--- config.mk ---
export PLATFORM = ihp-sg13g2
export DESIGN_NAME = ej32_boot_loader
export DESIGN_NICKNAME = d
export VERILOG_FILES = /design/src/rtl/ej32_boot_loader.sv
export SDC_FILE = /design/constraint.sdc
export NUM_CORES = 1
export LEC_CHECK = 0
export BUFFER_PORTS_ARGS = -buffer_cell sg13g2_buf_2
export CORE_ASPECT_RATIO = 0.9
export CORE_MARGIN = 30
export CORE_UTILIZATION = 55
export CTS_BUF_LIST = sg13g2_buf_8
export DETAILED_ROUTE_END_ITERATION = 7
export PLACE_DENSITY_LB_ADDON = 0.1
export SLEW_MARGIN = 40
export SYNTH_ARGS = -nofsm -noshare
export SYNTH_HDL_FRONTEND = slang
export SYNTH_SLANG_ARGS = --single-unit
export TNS_END_PERCENT = 20
--- constraint.sdc ---
create_clock -name clk -period 3.75 [get_ports clk]
set_input_delay 0.1875 -clock clk [delete_from_list [all_inputs] [get_ports clk]]
set_output_delay 0.1875 -clock clk [all_outputs]
set_load 0.03 [all_outputs]
--- src/rtl/ej32_boot_loader.sv ---
// Boot loader ahead of the eJ32 core: copies the eForth ROM image into RAM,
// holds the core in reset until the copy completes, and reports cold vector and checksum.
module ej32_boot_loader #(
  parameter int unsigned MEM0     = 'h0,
  parameter int unsigned ROM_SZ   = 8192,
  parameter int unsigned ROM_WAIT = 3,
  parameter int unsigned ASZ      = 17
) (
  input  logic           clk,
  input  logic           rst,
  input  logic           reload,
  output logic [ASZ-1:0] rom_a,
  input  logic [7:0]     rom_d,
  output logic           ram_we,
  output logic [ASZ-1:0] ram_a,
  output logic [7:0]     ram_d,
  output logic           core_hold,
  output logic           busy,
  output logic           done,
  output logic [15:0]    cold,
  output logic [7:0]     csum,
  output logic [1:0]     dbg_state
);

  localparam int unsigned OW = $clog2(ROM_SZ);
  localparam int unsigned WW = (ROM_WAIT < 2) ? 1 : $clog2(ROM_WAIT + 1);
  localparam logic [OW-1:0] LAST  = OW'(ROM_SZ - 1);
  localparam logic [WW-1:0] WLOAD = WW'(ROM_WAIT);

  // Encoding is visible on dbg_state: IDLE=0 FETCH=1 WRITE=2 DONE=3.
  typedef enum logic [1:0] {
    S_IDLE  = 2'd0,
    S_FETCH = 2'd1,
    S_WRITE = 2'd2,
    S_DONE  = 2'd3
  } state_t;

  state_t         state_q, state_d;
  logic [OW-1:0]  offset_q, offset_d;
  logic [WW-1:0]  wcnt_q, wcnt_d;
  logic [7:0]     byte_q, byte_d;
  logic [7:0]     csum_q, csum_d;
  logic [15:0]    cold_q, cold_d;
  logic           hold_q, hold_d;

  always_ff @(posedge clk) begin
    if (!rst) begin
      state_q  <= S_IDLE;
      offset_q <= '0;
      wcnt_q   <= '0;
      byte_q   <= '0;
      csum_q   <= '0;
      cold_q   <= '0;
      hold_q   <= 1'b1;
    end else begin
      state_q  <= state_d;
      offset_q <= offset_d;
      wcnt_q   <= wcnt_d;
      byte_q   <= byte_d;
      csum_q   <= csum_d;
      cold_q   <= cold_d;
      hold_q   <= hold_d;
    end
  end

  always_comb begin
    state_d  = state_q;
    offset_d = offset_q;
    wcnt_d   = wcnt_q;
    byte_d   = byte_q;
    csum_d   = csum_q;
    cold_d   = cold_q;
    hold_d   = hold_q;
    case (state_q)
      S_IDLE: begin
        state_d = S_FETCH;
        wcnt_d  = WLOAD;
      end
      S_FETCH: begin
        // rom_a has been stable since entry; sample once the wait has elapsed.
        if (wcnt_q != '0) begin
          wcnt_d = wcnt_q - WW'(1);
        end else begin
          byte_d  = rom_d;
          state_d = S_WRITE;
        end
      end
      S_WRITE: begin
        csum_d = csum_q + byte_q;
        if (offset_q == OW'(1)) cold_d[15:8] = byte_q;
        if (offset_q == OW'(2)) cold_d[7:0]  = byte_q;
        if (offset_q == LAST) begin
          state_d = S_DONE;
          hold_d  = 1'b0;
        end else begin
          offset_d = offset_q + OW'(1);
          wcnt_d   = WLOAD;
          state_d  = S_FETCH;
        end
      end
      S_DONE: begin
        if (reload) begin
          hold_d   = 1'b1;
          offset_d = '0;
          csum_d   = '0;
          cold_d   = '0;
          wcnt_d   = WLOAD;
          state_d  = S_FETCH;
        end
      end
      default: state_d = S_IDLE;
    endcase
  end

  // busy covers the IDLE cycle right after release, hence the rst term.
  assign busy      = ((state_q == S_IDLE) && rst) || (state_q == S_FETCH) || (state_q == S_WRITE);
  assign done      = (state_q == S_DONE);
  assign ram_we    = (state_q == S_WRITE);
  assign rom_a     = ASZ'(offset_q);
  assign ram_a     = ASZ'(MEM0) + ASZ'(offset_q);
  assign ram_d     = byte_q;
  assign core_hold = hold_q;
  assign cold      = cold_q;
  assign csum      = csum_q;
  assign dbg_state = state_q;

endmodule

== After elaboration in Yosys (flattened, before gate mapping) ==
Index checks and enable logic that the tools add are counted.
Word-level totals
  register bits: 50
  bits of input ports: 11
  output and inout port bits: 72
  logic and storage cells: 59
Cells by class
  add/subtract/negate cells: 3
  eq/ne operators: 13
  muxes and demuxes: 20
  bitwise logic cells: 1
  reduce and logical (&&, ||, !) cells: 14
Operators with widths (number)
  $pmux W16 S2: 1
  $mux W13: 2
  $pmux W13 S2: 1
  $mux W8: 3
  $mux W16: 1
  $pmux W2 S4: 2
  $pmux W8 S2: 1
  $reduce_and A3 Y1: 5
  $add A13 B1 Y13 const B: 1
  $eq A13 B1 Y1 const B: 1
  $eq A13 B13 Y1 const B: 1
  $eq A13 B2 Y1 const B: 1
  $mux W2: 6
  $add A8 B8 Y8: 1
  $ne A2 B2 Y1 const B: 4
  $ne A2 B1 Y1 const B: 3
  $reduce_and A2 Y1: 3
  $eq A2 B2 Y1 const B: 2
  $reduce_bool A2 Y1: 2
  $eq A2 B1 Y1 const B: 1
  $logic_not A2 Y1: 1
  $logic_or A1 B1 Y1: 2
  $mux W1: 2
  $pmux W1 S2: 1
  other kinds (3): 3

== Longest topological paths before layout ==
Gate-level depths: netlist (run 1).
  depth after elaboration: 4
  depth in mapped cells: 8
  depth with buffers taken out: 8

== Least setup slack after synthesis (run 1) ==
OpenSTA, ideal clock, no wires.
  path kind: reg2reg
  from: register offset_q[0]
  to: register offset_q[9]
  library setup time: 0.123 ns
  arrival: 1.309 ns
  data required time: 3.627 ns
  setup slack: 2.318 ns
  cell stages (with the launch flop): 8
  path buffers: 0
  clock period less this slack: 1.432 ns
  cells stage by stage: dfrbpq_1 -> nand3_1 -> nor4_2 -> a21oi_2 -> and3_2 -> and3_1 -> xnor2_1 -> nor2_1
On the way
  word-level cells in the longest chain between the ends: 3
  elaborated cells on any way between the ends: 6
  those cells by class: add/sub: 1; eq/ne: 2; mux: 2; reduce/logical: 1
Ends and longest elaborated chain
  start, declared: line 39  | logic [OW-1:0] offset_q, offset_d;
  start signal, assigned: line 57  | offset_q <= offset_d;
  $add A13 B1 Y13 or $eq A13 B13 Y1 (tied branches): line 96, 92
  $mux W13 or $ne A2 B2 Y1 (tied branches)
  $pmux W13 S2 or $reduce_and A3 Y1 (tied branches)
Several ways; a longest one is shown, not always the timed one. The select of a mux whose other input is x is not followed.
A chain may end at the register's enable or synchronous reset.

== Worst setup path in the final report (run 1) ==
  from: register state_q[0] (netlist: dbg_state[0])
  to: register cold_q[10] (netlist: cold[10])
On the way
  word-level cells in the longest chain between the ends: 3
  elaborated cells on any way between the ends: 7
  those cells by class: eq/ne: 4; mux: 1; reduce/logical: 2
Ends and longest elaborated chain
  start, declared: line 38  | state_t state_q, state_d;
  start signal, assigned: line 56  | state_q <= state_d;
  $eq A2 B2 Y1: line 74  | case (state_q)
  $ne A2 B1 Y1 (no line) (tied with other cells)
  $reduce_and A3 Y1 (no line)
  end signal, assigned: line 61  | cold_q <= cold_d;
  end, declared: line 43  | logic [15:0] cold_q, cold_d;
Several ways; a longest one is shown, not always the timed one.

==> results by group, run 1 <==
Placement
  – PortBufs: 74
  – Final GP Congestion: 0.517
  – Hpwl dp: about 9700 um

Job
  – Max-capacitance violation count: 0

Layout
  – Fin nets: about 490
  – Share of layout cells above drive strength 1: 0.184
  – Most common cell after layout, fill and taps aside: buf_2
  – Antenna cells: 0
  – Finished Core Util: 0.696
  – Most frequent cells in the layout: buf_2 (74), dfrbpq_1 (50), tiehi (50)
  – Area growth syn-to-layout: 23.4%

Route
  – Metal4 Routed Length: 482 um
  – Routed wl Metal3: about 5400 um
  – Highest routed layer: Metal4
  – Iter 0 DRT Violations: roughly 140
  – WL Metal2: a little over 6000 um
  – DRC: 0
  – Routed WL per cell: 25.3 um
  – DRT Pass-1 Iters: 4
  – Antenna viol nets, final: 0
  – Vias/cell: 5.64
  – Via count: ~2,700
  – Drt total wl: 12,100 um

Yosys
  – Yosys top cell by area: dfrbpq_1
  – Yosys cell types: 32
  – Syn Inst Count: approximately 350
  – Sequential share of the synthesized area: 0.468
  – Synth Register Bits: 50
  – Yosys warning count: 1
  – Syn_area_per_cell: about 15 um^2
  – Synth area leaders: dfrbpq_1 (47%), a21oi_1 (5.2%), buf_1 (4.7%), nand2_1 (4.6%), nor2_1 (4.6%)
  – Synthesized area: 0.00523 mm^2
  – Synth top area share: 0.468

Floorplan
  – Well tap count: 0
  – Die Y: ~150 um
  – Die width: approximately 160 um
  – Initial core utilization: 0.564
  – Die area: approximately 0.025 mm^2
  – Core ar.: between 0.009 and 0.01 mm^2
  – Num rows: 24
  – Num ports: 83

Power
  – Static Leak: roughly 0.2 uW
  – Worst vdd ir: 1.90 mV
  – Pwr Density: 177 mW/mm^2

STA
  – Hold Vio Cnt, Final: 0
  – Final Critical Period: 1690 ps
  – Post-route setup TNS: 0 ps
  – Max Clk Rate: 592 MHz
  – Max Slew Vio Count: 0
  – Number of setup violations in the final report: 0
  – Worst slew pin tran: ~320 ps
  – RSZ-0062 raised after global routing: no
  – Pins over their fanout limit: 0
  – Final Skew: roughly 3.6 ps
  – Slew headroom: 0.871
  – Fin crit share: 0.451

Hold path
  – Hold Crit Class: primary input to flip-flop

Worst setup path
  – CP Launch Type: flip-flop
  – Worst EP required: ~3800 ps
  – Cells along the critical path: nand2b_1 > inv_1 > nand4_1 > nor2b_1 > buf_1 > buf_1 > nand3b_1 > a21oi_1
  – Crit path largest cell delay: roughly 240 ps
  – WP data arrival: 1740 ps
  – CP max stage cell: nand2b_1
  – Critical Path End Type: flip-flop
  – Critical path's most frequent cell: buf_1
  – CP max FO: 8
  – Crit path kind: flip-flop to flip-flop

CTS
  – CTS resizes: 0
  – TritonCTS Buffers: 9
  – Clock sinks: 50
  – Clk root buf: buf_8
  – CTS Hold Bufs: 0
  – Clock slew at reported path FFs: 30 ps
  – CTS H-Tree Depth: 3
  – Postcts setup bufs: 0
  – TritonCTS clock tree: done
  – Clk Latency, worst-skew pair: 180 ps
  – CTS Buffer Depth: 2

Outcome
  – Status: finished, final reports clean

Global routing
  – First-pass GRT wire length: approximately 18,000 um
  – Overall Global Routing Usage: 0.0656
  – Initial antenna violation count: 0
  – GR Overflow Total: 0
  – Largest net degree at the start of global routing: 9
  – Vias in the first global route: approximately 2,800
==> layer usage <==
layer | vias up | global-route usage
Metal1 | 1431 | -
Metal2 | 1185 | 0.163
Metal3 | 80 | 0.105
Metal4 | 0 | 0
Metal5 | - | 0
==> cell families (layout without fill, tap and decap cells) <==
| family | after synthesis | in the layout | synth area share |
|---|---|---|---|
| AND/OR/NAND/NOR | 146 | 146 | 0.262 |
| other | 2 | 58 | 0.00278 |
| XOR/XNOR | 7 | 7 | 0.0194 |
| multiplexers | 8 | 8 | 0.0278 |
| flip-flops | 50 | 50 | 0.468 |
| AO/OA/AOI/OAI | 77 | 77 | 0.149 |
| buffers and inverters | 56 | 132 | 0.0708 |
==> sequential cells by signal (all words and copies together) (netlist names) <==
register / count
wcnt_q: 2
dbg_state: 2
csum: 8
cold: 16
ram_d: 8
offset_q: 13
core_hold: 1
==> critical path, delay by kind of cell (launching register included) <==
kind / cells / cell delay [ps]
simple gates: 4 / 740
buf+inv: 3 / 530
flops: 1 / 230
compound gates: 1 / 70
==> through the flow <==
step / setup slack [ps] / power [uW] / instances / hold slack [ps] / cell area [um^2]
floorplan: 2320 / 806 / 402 / 292 / 5640
global placement: 2220 / 829 / 463 / 296 / 6210
detailed placement: 2080 / 832 / 463 / 302 / 6210
CTS: 2070 / 1150 / 478 / 205 / 6460
global route: 1900 / 1180 / 478 / 209 / 6460
finish: 2060 / 1140 / 478 / 214 / 6460
==> final cells by class <==
type | count | area (um^2)
Fill cell | 494 | 2820
Multi-Input combinational cell | 238 | 2400
Sequential cell | 50 | 2450
Tie cell | 58 | 421
Clock buffer | 9 | 212
Inverter | 21 | 114
Timing Repair Buffer | 96 | 831
Clock inverter | 6 | 32.7
==> cell usage after synthesis (all sizes together) <==
| master | number |
|---|---|
| nand2 | 33 |
| or4 | 3 |
| dfrbpq | 50 |
| nor2 | 33 |
| inv | 21 |
| nor4 | 6 |
| a22oi | 16 |
| xor2 | 3 |
| or2 | 1 |
| nand4 | 7 |
| or3 | 3 |
| mux2 | 8 |
| a21o | 8 |
| xnor2 | 4 |
| nor3 | 8 |
| a21oi | 31 |
| buf | 35 |
| tiehi | 1 |
| nor2b | 4 |
| and2 | 10 |
| and3 | 6 |
| a221oi | 3 |
| nand3b | 18 |
| nand2b | 2 |
| o21ai | 19 |
| tielo | 1 |
| nand3 | 12 |
==> where the power goes <==
group,switching (uW),internal (uW)
sequential,10.3,733
combinational,55.2,27.1
clock,135,181
total,201,942
==> worst paths after layout <==
check | startpoint | cells after the start | slack (ps) | to
setup / recovery | dbg_state[0] | 8 | 2060 | cold[10]
hold / removal | rst | 2 | 210 | dbg_state[0]
setup reg to reg | dbg_state[0] | 8 | 2060 | cold[10]
hold reg to reg | cold[1] | 2 | 310 | cold[1]
No activity file was read; power rests on OpenSTA's default activity.
==> run 2, diff against run 1 <==
Settings changed: CORE_UTILIZATION 55 to 50.
Clock period 3.75 ns to 1.4 ns, I/O delays scaled along.
==> results by group, run 2 (synthesized netlist as in run 1, its figures left out) <==
Layout
  – Share of layout cells above drive strength 1: 0.198 (+0.0135)
  – Fin nets: 508 (+4.7%)
  – Most common cell after layout, fill and taps aside: buf_2
  – Max FFs per register: 16 (unchanged)
  – Antenna cells: 0 (unchanged)
  – Area growth syn-to-layout: 27.2%
  – Non-filler cells, final: 501 (+4.8%)
  – Most frequent cells in the layout: buf_2 (77), tiehi (50), dfrbpq_1 (45)

Placement
  – Placed insts: 481 (+3.9%)
  – PortBufs: 74 (unchanged)
  – Final GP Congestion: 0.518 (+0.33%)
  – Hpwl dp: 10,100 um (+4.3%)
  – Dpl ws: -2.50 ps (-2080 ps)

CTS
  – TritonCTS clock tree: done
  – CTS Buffer Depth: 2 (unchanged)
  – TritonCTS Buffers: 9 (unchanged)
  – Clock slew at reported path FFs: 30 ps (about the same)
  – CTS H-Tree Depth: 3 (unchanged)
  – CTS Hold Bufs: 0 (unchanged)
  – Clk root buf: buf_8
  – Clk Latency, worst-skew pair: 180 ps (about the same)
  – Clock sinks: 50 (unchanged)

Power
  – Pwr Density: 464 mW/mm^2 (+160%)
  – Final Power: 3080 uW (+170%)
  – Worst vdd ir: 4.81 mV (+150%)
  – Static Leak: 0.243 uW (+22%)

Floorplan
  – Num ports: 83 (unchanged)
  – Core ar.: 0.0102 mm^2 (+9.5%)
  – Die width: 168 um (+3.1%)
  – Die Y: 157 um (+3.0%)
  – Num rows: 25 (+4.2%)
  – Well tap count: 0 (unchanged)
  – Die area: 0.0264 mm^2 (+6.1%)
  – Initial core utilization: 0.515 (-0.0491)

Global routing
  – Initial antenna violation count: 0 (unchanged)
  – First-pass GRT wire length: 18,700 um (+1.2%)
  – Largest net degree at the start of global routing: 9 (unchanged)
  – Vias in the first global route: 2,780 (+0.72%)
  – Overall Global Routing Usage: 0.0638 (-0.00176)
  – GR Overflow Total: 0 (unchanged)

STA
  – Slew headroom: 0.891 (+0.0206)
  – Final setup margin: 21.4 ps (-2040 ps)
  – Worst slew pin tran: 272 ps (-51.8 ps)
  – Hold Vio Cnt, Final: 0 (unchanged)
  – Pins over their fanout limit: 0 (unchanged)
  – Fin crit share: 0.985 (+0.534)
  – Number of setup violations in the final report: 0 (unchanged)
  – Hold_ws: 152 ps (-62.5 ps)
  – Max Clk Rate: 725 MHz (+23%)
  – Final Critical Period: 1380 ps (-311 ps)
  – RSZ-0062 raised after global routing: yes
  – Max Slew Vio Count: 0 (unchanged)
  – Post-route setup TNS: 0 ps (unchanged)
  – Final Skew: 3.88 ps (+0.299 ps)

Worst setup path
  – Crit path kind: flip-flop to flip-flop
  – CP Launch Type: flip-flop
  – CP max FO: 4 (-4)
  – WP data arrival: 1410 ps (-330 ps)
  – Critical Path End Type: flip-flop
  – Worst EP required: 1430 ps (-2370 ps)

Route
  – DRT Pass-1 Iters: 4 (unchanged)
  – Drt total wl: 12,600 um (+4.1%)
  – Via count: 2,787 (+3.4%)
  – Routed WL per cell: 25.1 um (-0.72%)
  – Vias/cell: 5.56 (-1.4%)
  – DRC: 0 (unchanged)
  – Antenna viol nets, final: 0 (unchanged)
  – Iter 0 DRT Violations: 153 (+11%)

Job
  – Max-capacitance violation count: 0 (unchanged)

Outcome
  – Status: finished, final reports clean

Hold path
  – Hold Crit Class: primary input to flip-flop
run 2: cell types whose count changed in the layout (fill, tap and decap cells not counted), sizes merged:
cell,previous run,this run
buf,105,128
run 2: power breakdown:
part           internal, uW  switching [uW]
logic                  77.4             156
registers              1960            22.7
clock network           486             378
run 2: cell type report:
cell class	instances	area, um^2
inverters	21	114
repair buffers	119	1000
tie cells	58	421
fillers	566	3510
clock buffers	9	212
multi-input cells	238	2410
flip-flops and latches	50	2460
clock inverters	6	32.7
run 2: what timing repair did:
action	CTS	global route
pin swaps	1	10
setup buffers	0	5
gates resized for setup	1	9
endpoints found under the setup margin	1	20
run 2: metal layers:
metal,global-route usage,routed length [um],vias up
Metal5,0,1,-
Metal3,0.102,5590,73
Metal2,0.159,6600,1241
Metal4,0.00138,391,2
Metal1,-,-,1471
run 2: path summary, 6_finish.rpt:
check / end / depth (start not counted) / start / slack, ps
worst max-delay path: csum[6] / 7 / ram_d[1] / 20
worst min-delay path: ram_d[7] / 3 / rom_d[7] / 150
worst max register to register: csum[6] / 7 / ram_d[1] / 20
worst min register to register: cold[0] / 2 / cold[0] / 310
run 2: stage by stage:
stage	utilization	cell area, um^2
global route	0.655	6650
global placement	0.624	6340
floorplan	-	5640
detailed placement	0.624	6340
finish	0.655	6650
CTS	0.649	6600
run 2: worst max-delay path, cell delays in order, from the launching register on:
cell      delay, ps
dfrbpq_2        190
a22oi_1         140
or3_1           140
a221oi_1        100
nor4_2          230
and3_1          180
o21ai_1          90
a221oi_1        160
==> run 3, diff against run 2 <==
Settings changed: CORE_UTILIZATION 50 to 55.
Clock period 1.4 ns to 1.6 ns, I/O delays scaled along.
==> results by group, run 3 (synthesized netlist as in run 1, its figures left out) <==
Outcome
  – Status: finished, final reports clean

Route
  – DRC: 0 (unchanged)
  – Antenna viol nets, final: 0 (unchanged)
  – Via count: 2,728 (-2.1%)
  – Drt total wl: 12,400 um (-1.7%)
  – Routed WL per cell: 25.3 um (+0.90%)
  – Iter 0 DRT Violations: 157 (+2.6%)
  – DRT Pass-1 Iters: 4 (unchanged)
  – Vias/cell: 5.59 (+0.49%)

Global routing
  – Metal3 Track Usage GR: 0.108 (+0.00661)
  – GR Metal2 Demand/Resource: 0.165 (+0.00569)
  – Metal4 Usage GRT: 0 (-0.00138)
  – Vias in the first global route: 2,788 (+0.29%)
  – Overall Global Routing Usage: 0.0669 (+0.00315)
  – First-pass GRT wire length: 18,800 um (+0.50%)
  – GR Overflow Total: 0 (unchanged)
  – Initial antenna violation count: 0 (unchanged)
  – Largest net degree at the start of global routing: 9 (unchanged)
  – Global routing's busiest layer: Metal2

STA
  – Pins over their fanout limit: 0 (unchanged)
  – Worst slew pin tran: 278 ps (+5.12 ps)
  – Fin crit share: 0.910 (-0.0748)
  – Final Skew: 4.11 ps (+0.234 ps)
  – RSZ-0062 raised after global routing: no
  – Max Slew Vio Count: 0 (unchanged)
  – Post-route setup TNS: 0 ps (unchanged)
  – Hold Vio Cnt, Final: 0 (unchanged)
  – Slew headroom: 0.889 (-0.00204)
  – Number of setup violations in the final report: 0 (unchanged)
  – Max Clk Rate: 687 MHz (-5.3%)
  – Final Critical Period: 1460 ps (+77.2 ps)

Floorplan
  – Die area: 0.0248 mm^2 (-5.8%)
  – Die width: 163 um (-3.0%)
  – Num ports: 83 (unchanged)
  – Core ar.: 0.00928 mm^2 (-8.7%)
  – Die Y: 153 um (-2.9%)
  – Num rows: 24 (-4.0%)
  – Initial core utilization: 0.564 (+0.0491)
  – Well tap count: 0 (unchanged)

Worst setup path
  – Worst R2R End: csum[6]
  – Cells along the critical path: a22oi_1 > or3_1 > a221oi_1 > nor4_2 > a21oi_1 > nand3b_1 > a221oi_1
  – Critical Path End Type: flip-flop
  – Worst path top cell family by delay: compound AO/OA/AOI/OAI gates
  – Buf/Inv on CP: 0 (unchanged)
  – Flop2flop setup slack: 140 ps (+120 ps)
  – Crit path kind: flip-flop to flip-flop
  – CP max stage cell: dfrbpq_1
  – CP Launch Type: flip-flop
  – R2R cell count: 7 (unchanged)
  – CP max FO: 7 (+3)
  – Worst R2R Start: ram_d[1]
  – Worst EP required: 1630 ps (+200 ps)
  – Crit path largest cell delay: 260 ps (+30 ps)
  – Critical path's most frequent cell: a221oi_1
  – WP data arrival: 1490 ps (+80 ps)

Hold path
  – Hold path start: rom_d[5]
  – Worst hold path cell count: 3 (unchanged)
  – Hold Crit Class: primary input to flip-flop
  – Hold endpoint: ram_d[5]

Layout
  – Most frequent cells in the layout: buf_2 (74), dfrbpq_1 (50), tiehi (50)
  – Most common cell after layout, fill and taps aside: buf_2
  – Share of layout cells above drive strength 1: 0.180 (-0.0173)
  – Max FFs per register: 16 (unchanged)
  – Fin nets: 495 (-2.6%)
  – Antenna cells: 0 (unchanged)
  – Area growth syn-to-layout: 24.8%
  – Finished Cell Area: 0.00653 mm^2 (-1.8%)

CTS
  – Postcts setup bufs: 0 (unchanged)
  – CTS Buffer Depth: 2 (unchanged)
  – Clk Latency, worst-skew pair: 180 ps (about the same)
  – TritonCTS clock tree: done
  – CTS resizes: 0 (-1)
  – TritonCTS Buffers: 9 (unchanged)
  – CTS Hold Bufs: 0 (unchanged)
  – Clock slew at reported path FFs: 30 ps (about the same)
  – CTS H-Tree Depth: 3 (unchanged)
  – Clk root buf: buf_8
  – Clock sinks: 50 (unchanged)

Power
  – Worst vdd ir: 8.12 mV (+69%)
  – Static Leak: 0.197 uW (-19%)
  – Pwr Density: 411 mW/mm^2 (-11%)

Placement
  – Hpwl dp: 10,000 um (-1.0%)
  – Post-DP Area: 0.00629 mm^2 (-0.94%)
  – Final GP Congestion: 0.516 (-0.48%)
  – PortBufs: 74 (unchanged)

Job
  – Max-capacitance violation count: 0 (unchanged)
-- run 3: cell types whose count changed in the layout (fill, tap and decap cells not counted), sizes merged --
| cell | delta |
|---|---|
| buf | -13 |
-- run 3: metrics by stage --
stage               hold WS [ps]  instances  utilization  power [uW]  setup WS [ps]
floorplan                    279        402            -        1890            168
global placement             298        473        0.678        1950            184
detailed placement           301        473        0.678        1950            154
CTS                          159        488        0.704        2700            148
global route                 155        488        0.704        2760           14.5
finish                       166        488        0.704        2690            144
-- run 3: layout make-up --
cell class	instances	area, um^2
multi-input combinational	238	2400
sequential	50	2450
inverter	21	114
clock inverter	6	32.7
clock buffer	9	212
tie	58	421
timing repair buffer	106	904
fill	481	2750
-- run 3: layer usage --
metal | up-vias | wire length [um]
Metal1 | 1450 | -
Metal2 | 1233 | 6630
Metal3 | 45 | 5590
Metal4 | 0 | 141
Metal5 | - | 0
-- run 3: worst min-delay path, delay by kind of cell --
family | cells | cell delay, ps
muxes | 1 | 100
buffers and inverters | 1 | 60
and+or+nand+nor | 1 | 70
-- run 3: how the worst max path moves through the flow --
stage | startpoint | endpoint | slack, ps | cells after the start
6_report | ram_d[1] | csum[6] | 140 | 7
5_1_grt | ram_d[1] | csum[6] | 10 | 7
4_1_cts | ram_d[1] | csum[6] | 150 | 7
3_5_place_dp | ram_d[1] | csum[6] | 150 | 7
3_3_place_gp | ram_d[0] | csum[6] | 180 | 7
2_1_floorplan | offset_q[0] | offset_q[9] | 170 | 7
-- run 3: where the power goes --
group | internal (uW) | switching (uW)
logic | 64.8 | 133
registers | 1720 | 23.0
clock network | 425 | 322
total | 2210 | 478
